**src/rtl/fsm_probe_engine.sv**
```systemverilog
// Probe engine: replays a stored prefix into a target FSM, then tries each
// candidate byte and streams out those that move the target off its baseline.
module fsm_probe_engine #(
  parameter int DATA_W  = 7,
  parameter int STATE_W = 8,
  parameter int MAX_LEN = 64,
  parameter int CHAR_LO = 32,
  parameter int CHAR_HI = 125,
  parameter int RST_CYC = 2,
  parameter int SETTLE  = 2,
  localparam int LEN_W  = $clog2(MAX_LEN + 1)
) (
  input  logic               clk,
  input  logic               rst,
  input  logic               start,
  input  logic               first_only,
  input  logic               pfx_we,
  input  logic [DATA_W-1:0]  pfx_wdata,
  input  logic               pfx_clr,
  output logic [LEN_W-1:0]   pfx_len,
  output logic               pfx_ovf,
  output logic               busy,
  output logic               done,
  output logic               tgt_rst,
  output logic               tgt_en,
  output logic [DATA_W-1:0]  tgt_byte,
  input  logic [STATE_W-1:0] tgt_state,
  output logic               hit_valid,
  input  logic               hit_ready,
  output logic [DATA_W-1:0]  hit_byte,
  output logic [7:0]         hit_count
);

  localparam int AW   = (MAX_LEN > 1) ? $clog2(MAX_LEN) : 1;
  localparam int CMAX = (RST_CYC > SETTLE) ? RST_CYC : SETTLE;
  localparam int CW   = $clog2(CMAX + 1);

  localparam logic [DATA_W-1:0] LO       = DATA_W'(CHAR_LO);
  localparam logic [DATA_W-1:0] HI       = DATA_W'(CHAR_HI);
  localparam logic [LEN_W-1:0]  FULL     = LEN_W'(MAX_LEN);
  localparam logic [CW-1:0]     RST_LAST = CW'(RST_CYC - 1);
  localparam logic [CW-1:0]     SET_LAST = CW'(SETTLE - 1);

  typedef enum logic [2:0] {
    S_IDLE,
    S_T_RST,
    S_REPLAY,
    S_PROBE,
    S_SETTLE,
    S_SAMPLE,
    S_EMIT
  } state_t;

  state_t state, state_d;

  logic [DATA_W-1:0]  mem [MAX_LEN];
  logic [CW-1:0]      cnt;
  logic [LEN_W-1:0]   idx;
  logic [DATA_W-1:0]  cand;
  logic [STATE_W-1:0] base;
  logic               baseline;
  logic               first_q;
  logic               rst_pulse;
  logic               done_d;
  logic               idle;
  logic               emit_ok;
  logic               pfx_wr;

  assign idle    = (state == S_IDLE);
  assign emit_ok = (state == S_EMIT) && hit_ready;
  assign pfx_wr  = idle && pfx_we && !pfx_clr && (pfx_len != FULL);

  always_ff @(posedge clk) begin
    if (rst) state <= S_IDLE;
    else     state <= state_d;
  end

  always_comb begin
    state_d   = state;
    done_d    = 1'b0;
    busy      = !idle;
    tgt_rst   = rst_pulse || (state == S_T_RST);
    tgt_en    = 1'b0;
    tgt_byte  = '0;
    hit_valid = 1'b0;
    hit_byte  = '0;
    unique case (state)
      S_IDLE: begin
        if (start) state_d = S_T_RST;
      end
      S_T_RST: begin
        if (cnt == RST_LAST) begin
          if (pfx_len != '0) state_d = S_REPLAY;
          else if (baseline) state_d = S_SETTLE;
          else               state_d = S_PROBE;
        end
      end
      S_REPLAY: begin
        tgt_en   = 1'b1;
        tgt_byte = mem[idx[AW-1:0]];
        if (idx == pfx_len - LEN_W'(1))
          state_d = baseline ? S_SETTLE : S_PROBE;
      end
      S_PROBE: begin
        tgt_en   = 1'b1;
        tgt_byte = cand;
        state_d  = S_SETTLE;
      end
      S_SETTLE: begin
        if (cnt == SET_LAST) state_d = S_SAMPLE;
      end
      S_SAMPLE: begin
        if (baseline) begin
          state_d = S_T_RST;
        end else if (tgt_state != base) begin
          state_d = S_EMIT;
        end else if (cand == HI) begin
          state_d = S_IDLE;
          done_d  = 1'b1;
        end else begin
          state_d = S_T_RST;
        end
      end
      S_EMIT: begin
        hit_valid = 1'b1;
        hit_byte  = cand;
        if (hit_ready) begin
          if (first_q || cand == HI) begin
            state_d = S_IDLE;
            done_d  = 1'b1;
          end else begin
            state_d = S_T_RST;
          end
        end
      end
      default: state_d = S_IDLE;
    endcase
  end

  always_ff @(posedge clk) begin
    if (rst) begin
      cnt       <= '0;
      idx       <= '0;
      cand      <= '0;
      base      <= '0;
      baseline  <= 1'b0;
      first_q   <= 1'b0;
      hit_count <= '0;
      done      <= 1'b0;
      rst_pulse <= 1'b1;
    end else begin
      rst_pulse <= 1'b0;
      done      <= done_d;
      if ((state_d == state) &&
          (state == S_T_RST || state == S_SETTLE))
        cnt <= cnt + CW'(1);
      else
        cnt <= '0;
      idx <= (state == S_REPLAY) ? idx + LEN_W'(1) : '0;
      if (idle && start) begin
        first_q   <= first_only;
        hit_count <= '0;
        baseline  <= 1'b1;
        cand      <= LO;
      end
      if (state == S_SAMPLE) begin
        if (baseline) begin
          base     <= tgt_state;
          baseline <= 1'b0;
        end else if (state_d == S_T_RST) begin
          cand <= cand + DATA_W'(1);
        end
      end
      if (emit_ok) begin
        if (hit_count != 8'hff) hit_count <= hit_count + 8'd1;
        if (state_d == S_T_RST) cand <= cand + DATA_W'(1);
      end
    end
  end

  always_ff @(posedge clk) begin
    if (rst) begin
      pfx_len <= '0;
      pfx_ovf <= 1'b0;
    end else if (idle) begin
      if (pfx_clr) begin
        pfx_len <= '0;
        pfx_ovf <= 1'b0;
      end else if (pfx_we) begin
        if (pfx_len == FULL) pfx_ovf <= 1'b1;
        else                 pfx_len <= pfx_len + LEN_W'(1);
      end
    end
  end

  // Storage is deliberately left out of reset; pfx_len alone marks it valid.
  always_ff @(posedge clk) begin
    if (!rst && pfx_wr) mem[pfx_len[AW-1:0]] <= pfx_wdata;
  end

endmodule

```
**config.mk**
```make
export PLATFORM = ihp-sg13g2
export DESIGN_NAME = fsm_probe_engine
export DESIGN_NICKNAME = d
export VERILOG_FILES = /design/src/rtl/fsm_probe_engine.sv
export SDC_FILE = /design/constraint.sdc
export NUM_CORES = 1
export LEC_CHECK = 0
export BUFFER_PORTS_ARGS = -buffer_cell sg13g2_buf_2
export CORE_MARGIN = 24
export CORE_UTILIZATION = 55
export DETAILED_ROUTE_END_ITERATION = 8
export PLACE_DENSITY = 0.74
export RECOVER_POWER = 100
export SLEW_MARGIN = 40
export SYNTH_ARGS = -nofsm -noshare
export SYNTH_HDL_FRONTEND = slang
export SYNTH_SLANG_ARGS = --single-unit
```
**constraint.sdc**
```tcl
create_clock -name clk -period 1.6 [get_ports clk]
set_input_delay 0.16 -clock clk [delete_from_list [all_inputs] [get_ports clk]]
set_output_delay 0.16 -clock clk [all_outputs]
set_load 0.01 [all_outputs]
```
# After elaboration in Yosys (flattened, before gate mapping)
# Memory sizes are Yosys's and may differ from the RTL's. A register that Yosys moved wholly into a read port is not among the register bits.
# Index checks and enable logic that the tools add are counted.
# totals
reg_bits	47
latchBits	0
ram_bits	448
romBits	0
in_bits	22
output_inout_bits	35
word_cells	104
mem_count	1
# op_classes
add_sub_neg	6
multipliers	0
div_mod_pow	0
order_cmp	0
n_eq_ne	16
shifts	0
n_mux	44
n_bitwise	2
reduce_logical	23
# mem_list
name	depth	word_bits	read_ports	rd_clocked_by_memory_dff	wr	line	text
mem	64	7	1	1	1	56	logic [DATA_W-1:0] mem [MAX_LEN];
# ops
operator	n
$mux W7	10
$mux W3	9
$mux W8	3
$add A7 B1 Y7 const B	3
$pmux W3 S7	1
$mux W1	18
$eq A7 B7 Y1 const B	2
$pmux W7 S2	1
$eq A3 B3 Y1 const B	3
$add A8 B1 Y8 const B	1
$ne A8 B8 Y1	1
$ne A8 B8 Y1 const B	1
$eq A7 B7 Y1	1
$logic_and A1 B1 Y1	7
$ne A7 B7 Y1 const B	1
$reduce_bool A7 Y1	1
$sub A7 B1 Y7 const B	1
$eq A3 B1 Y1 const B	2
$eq A3 B2 Y1 const B	2
$mux W6	1
$reduce_and A3 Y1	2
$reduce_or A2 Y1	3
$reduce_bool A2 Y1	2
$eq A3 B3 Y1	1
other kinds (9)	14

# Longest topological paths before layout
# Gate-level depths: netlist of run 1.
# depth
word_depth	11
depth_mapped	10
depth_no_buf	6

# Worst setup path after synthesis of run 1
# No wires, ideal clock.
# synth_timing
path_kind	register to output
from	register, netlist name idx[0]
to	output tgt_byte[1]
arrival_ns	1.208
t_required_ns	1.440
slack_ns	0.232
stages_incl_launch_ff	8
n_path_buf	2
cell_sequence	dfrbpq_1 > buf_2 > buf_2 > mux4_1 > mux4_1 > a22oi_1 > a221oi_1 > nand2b_1
# synth_rtl
element	line	text
end: declaration	26	output logic [DATA_W-1:0] tgt_byte,

==> impl_metrics.toml, run 1 <==
[setup_path]
cp_max_fo = 8
r2r_slack_ps = -110
crit_family = "buffers and inverters"
critical_path.startpoint_type = "register"
crit_top_cell = "buf_2"
slowest_delay_ps = 230
slowest_stage = "mux4_1"
critPathKind = "reg2out"
path_buf_inv = 5
crit_path_cell_trace = "buf_2 -> buf_8 -> buf_8 -> mux4_1 -> a22oi_1 -> nand2_1 -> a22oi_1 -> a221oi_1 -> buf_2 -> nand2b_1 -> buf_2"
cp.required_ps = 1440
cp.arrival_ps = 1910
cp-end-kind = "output port"

[route]
metal3_length_um = 37700
vias_per_cell = 6.12
wl_per_cell_um = 32.7
antenna_left = 0
wl_metal2_um = 45100
routed-via-count = 15900
wl_metal4_um = 2160
top_layer = "Metal5"
wl_um = 85100
dr.pass1.iters = 5
drt-initial-drc-count = 818
drc = 0

[floorplan]
dieWidth_um = 332
io_pins = 57
num_tap_cells = 0
dieArea_sq_mm = 0.110
design.core.area_sq_mm = 0.0794
placementRows = 74
initial_core_util_pct = 55.9
die_h_um = 332

[grt]
grt_max_degree = 17
grt_pass1_wl_um = 128000
groute.usage.overall_pct = 9.94
grt_overflow_total = 0
antenna_found_initial = 0
grt_pass1_vias = 17000

[run]
cap_violations = 0

[clock_network]
clock-sinks = 495
cts_tree = "done"
path_clk_slew_ps = 20
clkLatencyLatePin_ps = 320
cts_max_path_buffers = 3
htree_levels = 4
root_buffer = "buf_16"
cts_buffers = 79

[finish]
final_nets = 2623
area_growth_syn_to_layout_pct = 21.3
fin_util_pct = 67.8
stdcell_count = 2602
layout-drive-gt1-share_pct = 12.0
n_antenna_cell = 0
final_area_sq_mm = 0.0538

[status]
violations = "max-fanout violations, negative setup slack"
status = "finished, violations left"

[timing]
tightest_slew_ps = 392
rsz0062_at_grt = "yes"
setup_slack_ps = -466
hold_violations = 0
fin_crit_sh_pct = 129
fmax_ghz = 0.484
max_slew_margin_pct = 84.4
drv_fanout = 1
fin_skew_ps = 9.07
min_period_ps = 2070
finalSetupViolCount = 21
maxSlewViolCount = 0

[logic_synthesis]
synth.area.top_cells = "dfrbpq_1 (55%), mux2_1 (21%), mux4_1 (7.8%)"
synth.largest_area_cell = "dfrbpq_1"
synthFlopType = "dfrbpq_1"
synthCells = 1864
synth_top_area_share_pct = 54.7
seq_area_frac_synth_pct = 54.7
ys_ff_latch = 495
syn_area_per_cell_sq_um = 23.8
yosys_warnings = 1
syn-cell-area_sq_mm = 0.0443
yosys.cell_types.count = 38

[power]
powerDensity_mw_per_mm2 = 540
p_leak_uw = 2.00
clockPowerShare_pct = 38.1
power_frac_seq_pct = 58.6
intPower_uw = 24700
p_switching_uw = 4330
comb_power_share_pct = 3.3
irDropWorstVdd_uv = 13700
swShare_pct = 14.9

[worst_hold_path]
worstHoldPathType = "in2reg"

[placement]
portBuffers = 56
dp_hpwl_um = 64300
globalplace.congestion = 0.531
post-place-cells = 2493
placed_cell_area_sq_mm = 0.0494
==> metrics by stage <==
step	total power [uW]	setup TNS (ps)	hold WS, ps	setup slack [ps]
2_1_floorplan	17800	0	192	232
3_3_place_gp	18000	-3730	296	-413
3_5_place_dp	18000	-4690	308	-410
4_1_cts	29000	-3320	1.84	-546
5_1_grt	29600	-12880	13.5	-614
6_report	29000	-3790	48.5	-466
==> final timing paths <==
kind,start,to,depth (start not counted)
setup / recovery,idx[0],tgt_byte[2],11
hold / removal,tgt_state[4],base[4],3
setup reg to reg,pfx_len[1],mem[31][6],7
hold reg to reg,base[2],base[2],2
==> final cells by class <==
class	count	area, sq um
Clock buffer	81	3670
Inverter	24	134
Multi-Input combinational cell	1124	17900
Timing Repair Buffer	382	4250
Clock inverter	1	5.44
Sequential cell	495	24300
Fill cell	3392	25600
Tie cell	495	3590
==> routing by layer <==
layer   track usage, %  vias to the layer above
Metal5               0                        -
Metal4           0.233                        6
Metal3            15.9                      321
Metal2            24.5                     7494
Metal1               -                     8105
==> synthesized netlist by cell type, types with 5 or more instances <==
library cell	instances
nand3_1	30
nand2_1	61
or3_1	6
mux2_1	516
and3_1	6
nand4_1	7
buf_4	50
and2_1	13
dfrbpq_1	495
nor2_1	140
nor2b_1	16
mux4_1	91
nand3b_1	10
buf_1	88
buf_2	70
a221oi_1	13
xnor2_1	15
nor3_1	14
a22oi_1	31
nand2b_1	25
a21oi_1	40
inv_1	22
a21o_1	9
o21ai_1	34
buf_8	11
nor4_1	21
xor2_1	7
nor3_2	5
==> tightest hold or removal path, cell delays in order <==
cell and delay [ps]:
buf_2 60, nand2_1 30, a21oi_1 60
==> flip-flops by register name (all words and copies together) (netlist names), 2 cells and up <==
signal	flops
idx	7
pfx_len	7
mem	448
cnt	2
base	8
state	3
cand	7
hit_count	8
==> cell usage in the layout (no fill, tap or decap), types with 9 or more instances in the layout <==
| master | count |
|---|---|
| a21o_1 | 9 |
| a21oi_1 | 39 |
| a221oi_1 | 13 |
| a22oi_1 | 31 |
| and2_1 | 13 |
| buf_1 | 194 |
| buf_16 | 96 |
| buf_2 | 118 |
| buf_4 | 17 |
| buf_8 | 31 |
| dfrbpq_1 | 491 |
| inv_1 | 23 |
| mux2_1 | 515 |
| mux4_1 | 91 |
| nand2_1 | 57 |
| nand2b_1 | 23 |
| nand3_1 | 30 |
| nand3b_1 | 10 |
| nor2_1 | 130 |
| nor2_2 | 12 |
| nor2b_1 | 16 |
| nor3_1 | 15 |
| nor4_2 | 14 |
| o21ai_1 | 34 |
| tiehi | 495 |
| xnor2_1 | 15 |
==> cell families (layout without fill, tap and decap cells) <==
group,after synthesis,count (layout),share of synthesized area [%]
and+or+nand+nor,367,367,7.13
DFF,495,495,54.7
other,1,495,0.0164
buffers and inverters,244,488,5.50
AOI/OAI and AO/OA,128,128,2.99
xor gates and xnor gates,22,22,0.720
muxes,607,607,28.9
==> power groups by stage <==
stage          clock, uW  combinational (uW)  sequential (uW)
2_1_floorplan          0                 659            17100
3_3_place_gp           0                 873            17100
3_5_place_dp           0                 890            17100
4_1_cts            11100                 915            17000
5_1_grt            11500                1030            17000
6_report           11100                 949            17000
==> repair_timing <==
item,CTS,global route
setup endpoints to repair,19,302
setup buffers,11,11
hold endpoints to repair,7,0
pin swaps,16,18
cloned,0,0
hold buffers,7,0
gates resized for setup,44,34
No activity file was read; power rests on OpenSTA's default activity.
==> run 2, diff against run 1 <==
--- a/config.mk
+++ b/config.mk
@@ -9,7 +9,7 @@
 export CORE_MARGIN = 24
 export CORE_UTILIZATION = 55
 export DETAILED_ROUTE_END_ITERATION = 8
-export PLACE_DENSITY = 0.74
+export PLACE_DENSITY = 0.73
 export RECOVER_POWER = 100
 export SLEW_MARGIN = 40
 export SYNTH_ARGS = -nofsm -noshare
==> impl_metrics.toml, run 2 (same netlist as run 1, synthesis figures left out) <==
[floorplan]
dieArea_sq_mm = 0.110
dieWidth_um = 332
io_pins = 57
initial_core_util_pct = 55.9
die_h_um = 332
num_tap_cells = 0
design.core.area_sq_mm = 0.0794
placementRows = 74

[timing]
finalSetupViolCount = 43
fmax_ghz = 0.475
fin_crit_sh_pct = 132
max_slew_margin_pct = 82.9
drv_fanout = 1
rsz0062_at_grt = "yes"
fin_skew_ps = 7.46
fin_hold_ws_ps = 51.7
setup_slack_ps = -507
maxSlewViolCount = 0
tightest_slew_ps = 428
hold_violations = 0
min_period_ps = 2110

[finish]
largest_reg_flops = 448
final_cell_mix = "mux2_1 (516), tiehi (495), dfrbpq_1 (492), buf_1 (187), nor2_1 (141)"
final_common_cell = "mux2_1"
stdcell_count = 2589
fin_util_pct = 67.1
nFillCells = 3417
final_nets = 2610
area_growth_syn_to_layout_pct = 20.0
layout-drive-gt1-share_pct = 10.8
n_antenna_cell = 0

[worst_hold_path]
worstHoldPathType = "in2reg"
min_from = "tgt_state[3]"

[setup_path]
reg2reg_from = "pfx_len[0]"
r2r-end = "mem[48][6]"
critical_path.startpoint_type = "register"
cp.required_ps = 1440
rr_worst_depth = 6
cp-endpoint = "tgt_byte[2]"
critPathKind = "reg2out"
crit_start = "idx[0]"
cp-end-kind = "output port"
cp.arrival_ps = 1950
cp_max_fo = 4
r2r_slack_ps = -110

[grt]
grt_overflow_total = 0
grt_pass1_vias = 16900
grt_max_degree = 17
grt_pass1_wl_um = 125000
metal4_usage_pct = 0
antenna_found_initial = 0
metal3_usage_pct = 15.5
groute.usage.overall_pct = 9.63
busiest_layer = "Metal2"
metal2_usage_pct = 23.9

[route]
wl_per_cell_um = 31.6
antenna_left = 0
drt-initial-drc-count = 794
wl_um = 81900
vias_per_cell = 6.07
drc = 0
routed-via-count = 15700
dr.pass1.iters = 5

[clock_network]
clkLatencyLatePin_ps = 310
cts_tree = "done"
cts_max_path_buffers = 3
cts_buffers = 79
htree_levels = 4
path_clk_slew_ps = 20
clock-sinks = 495
root_buffer = "buf_16"

[placement]
dp_hpwl_um = 61600
globalplace.congestion = 0.534
post-place-cells = 2496
portBuffers = 56

[power]
powerDensity_mw_per_mm2 = 546
p_switching_uw = 4320
clockPowerShare_pct = 38.1
p_leak_uw = 2.02
comb_power_share_pct = 3.3
swShare_pct = 14.9
power_frac_seq_pct = 58.6
irDropWorstVdd_uv = 10600
intPower_uw = 24700

[status]
violations = "max-fanout violations, negative setup slack"
status = "finished, violations left"

[run]
cap_violations = 0
-- run 2: changes by cell type in the layout (fill, tap and decap cells not counted), moves of 7 or more --
cell,previous run,this run
nor2_2,12,1
nor2_1,130,141
nor4_1,7,17
nor4_2,14,4
buf_16,96,86
buf_1,194,187
buf_4,17,25
-- run 2: worst max-delay path, cell delays in order (launching register included) --
cell and delay [ps]:
dfrbpq_2 230, buf_8 110, buf_16 80, buf_16 70
mux4_1 220, mux4_1 220, a22oi_1 150, a221oi_1 320
nand2b_1 140, buf_2 90
-- run 2: worst min-delay path by stage --
| stage | endpoint | slack, ps | depth (start not counted) |
|---|---|---|---|
| 2_1_floorplan | rst_pulse | 190 | 0 |
| 3_3_place_gp | base[5] | 300 | 2 |
| 3_5_place_dp | base[4] | 300 | 2 |
| 4_1_cts | base[3] | 0.7 | 3 |
| 5_1_grt | base[3] | 20 | 3 |
| 6_report | base[3] | 50 | 3 |
-- run 2: layout make-up --
class	instances	area, sq um	share of cell area (%)
Sequential cell	495	24300	45.6
Inverter	24	132	0.249
Timing Repair Buffer	369	3860	7.25
Clock buffer	81	3670	6.91
Tie cell	495	3590	6.75
Multi-Input combinational cell	1124	17700	33.3
Clock inverter	1	5.44	0.0102
-- run 2: power groups by stage --
stage / sequential, uW / combinational, uW / clock (uW)
after floorplan: 17100 / 659 / 0
after global placement: 17100 / 895 / 0
after detailed placement: 17200 / 902 / 0
after CTS: 17000 / 929 / 11100
after global routing: 17000 / 1050 / 11600
final: 17000 / 946 / 11100
-- run 2: per-layer routing --
layer | wire length, um | share of wire [%] | vias to the layer above
Metal5 | 16 | 0.020 | -
Metal4 | 1870 | 2.3 | 4
Metal3 | 36500 | 45 | 288
Metal2 | 43500 | 53 | 7350
Metal1 | - | - | 8083
-- run 2: what timing repair did --
| action | in CTS | in global routing |
|---|---|---|
| pin swaps | 16 | 9 |
| setup buffers | 4 | 3 |
| hold endpoints to repair | 7 | 0 |
| hold buffers | 7 | 0 |
| endpoints found under the setup margin | 20 | 41 |
| gates resized for setup | 40 | 17 |
-- run 2: through the flow --
step                area [sq um]  setup WS (ps)  TNS (ps)  total power (uW)
global placement           49100           -342     -2550             18000
global route               53200           -628    -31300             29600
finish                     53200           -507     -5730             29000
CTS                        53200           -569     -3700             29100
floorplan                  47900            232         0             17800
detailed placement         49100           -346     -2970             18100
==> run 3, diff against run 2 <==
--- a/config.mk
+++ b/config.mk
@@ -11,6 +11,7 @@
 export DETAILED_ROUTE_END_ITERATION = 8
 export PLACE_DENSITY = 0.73
 export RECOVER_POWER = 100
+export SKIP_CTS_REPAIR_TIMING = 1
 export SLEW_MARGIN = 40
 export SYNTH_ARGS = -nofsm -noshare
 export SYNTH_HDL_FRONTEND = slang
==> impl_metrics.toml, run 3 (same netlist as run 1, synthesis figures left out) <==
[status]
status = "finished, violations left"
violations = "max-fanout violations, negative setup slack"

[clock_network]
clkLatencyLatePin_ps = 320
cts_tree = "done"
clock-sinks = 495
htree_levels = 4
cts_buffers = 79
root_buffer = "buf_16"
cts_max_path_buffers = 3
path_clk_slew_ps = 20

[finish]
largest_reg_flops = 448
layout-drive-gt1-share_pct = 10.6
final_cell_mix = "mux2_1 (516), tiehi (495), dfrbpq_1 (492), buf_1 (191), nor2_1 (141)"
final_common_cell = "mux2_1"
n_antenna_cell = 0
area_growth_syn_to_layout_pct = 19.8
final_nets = 2608

[floorplan]
num_tap_cells = 0
io_pins = 57
dieArea_sq_mm = 0.110
placementRows = 74
design.core.area_sq_mm = 0.0794
die_h_um = 332
dieWidth_um = 332
initial_core_util_pct = 55.9

[placement]
globalplace.congestion = 0.534
dp_hpwl_um = 61600
portBuffers = 56

[worst_hold_path]
worstHoldPathType = "in2reg"

[setup_path]
cp-end-kind = "output port"
cp_max_fo = 4
critical_path.startpoint_type = "register"
cp.required_ps = 1440
cp.arrival_ps = 1970
critPathKind = "reg2out"

[timing]
setup_slack_ps = -531
finalSetupViolCount = 62
min_period_ps = 2130
maxSlewViolCount = 0
tightest_slew_ps = 435
fin_setup_tns_ps = -4980
drv_fanout = 1
fin_skew_ps = 9.55
rsz0062_at_grt = "yes"
fmax_ghz = 0.469
max_slew_margin_pct = 82.7
fin_crit_sh_pct = 133
hold_violations = 0
fin_hold_ws_ps = 38.9

[route]
wl_um = 81900
drc = 0
metal3_length_um = 36400
antenna_left = 0
dr.pass1.iters = 5
wl_per_cell_um = 31.7
wl_metal2_um = 43900
wl_metal4_um = 1630
vias_per_cell = 6.07
drt-initial-drc-count = 813
routed-via-count = 15700

[power]
powerDensity_mw_per_mm2 = 546
irDropWorstVdd_uv = 10600
p_leak_uw = 2.02

[grt]
grt_pass1_vias = 16900
grt_overflow_total = 0
antenna_found_initial = 0
grt_max_degree = 17
groute.usage.overall_pct = 9.59
grt_pass1_wl_um = 125000

[run]
cap_violations = 0
==> run 3: layer usage <==
layer	GRT usage [%]	vias to the layer above	share of wire, %
Metal5	0	-	0.071
Metal4	0	4	2.0
Metal3	15.4	276	44
Metal2	23.7	7356	54
Metal1	-	8072	-
==> run 3: path summary, 6_finish.rpt <==
check | cells past startpoint | slack, ps | end | from
hold reg to reg | 2 | 310 | first_q | first_q
hold / removal | 3 | 40 | base[4] | tgt_state[4]
setup reg to reg | 6 | -90 | mem[48][6] | pfx_len[0]
setup / recovery | 10 | -530 | tgt_byte[4] | idx[0]
==> run 3: final cells by class <==
type                    instances  area [sq um]
tie cells                     495          3590
inverters                      24           132
repair buffers                367          3780
fillers                      3425         26200
flip-flops and latches        495         24300
clock buffers                  81          3670
clock inverters                 1          5.44
multi-input cells            1124         17700
==> run 3: critical path, cell delays in order, from the launching register on <==
cell and delay, ps:
dfrbpq_2 240, buf_8 110, buf_16 70, buf_16 70
mux4_1 240, mux4_1 220, a22oi_1 250, a221oi_1 170
buf_2 120, nand2b_1 80, buf_2 100
==> run 3: through the flow <==
step / power (uW) / area, sq um / utilization [%] / std cells / setup slack (ps)
after floorplan: 17800 / 47900 / - / 2358 / 232
after global placement: 18000 / 49100 / 61.9 / 2496 / -342
after detailed placement: 18100 / 49100 / 61.9 / 2496 / -346
after CTS: 29000 / 52800 / 66.5 / 2578 / -716
after global routing: 29600 / 53100 / 67.0 / 2587 / -632
final: 29000 / 53100 / 67.0 / 2587 / -531
==> run 3: power breakdown <==
part / internal (uW) / switching, uW
clock: 7350 / 3710
combinational: 390 / 552
sequential: 17000 / 61.4
total: 24700 / 4320
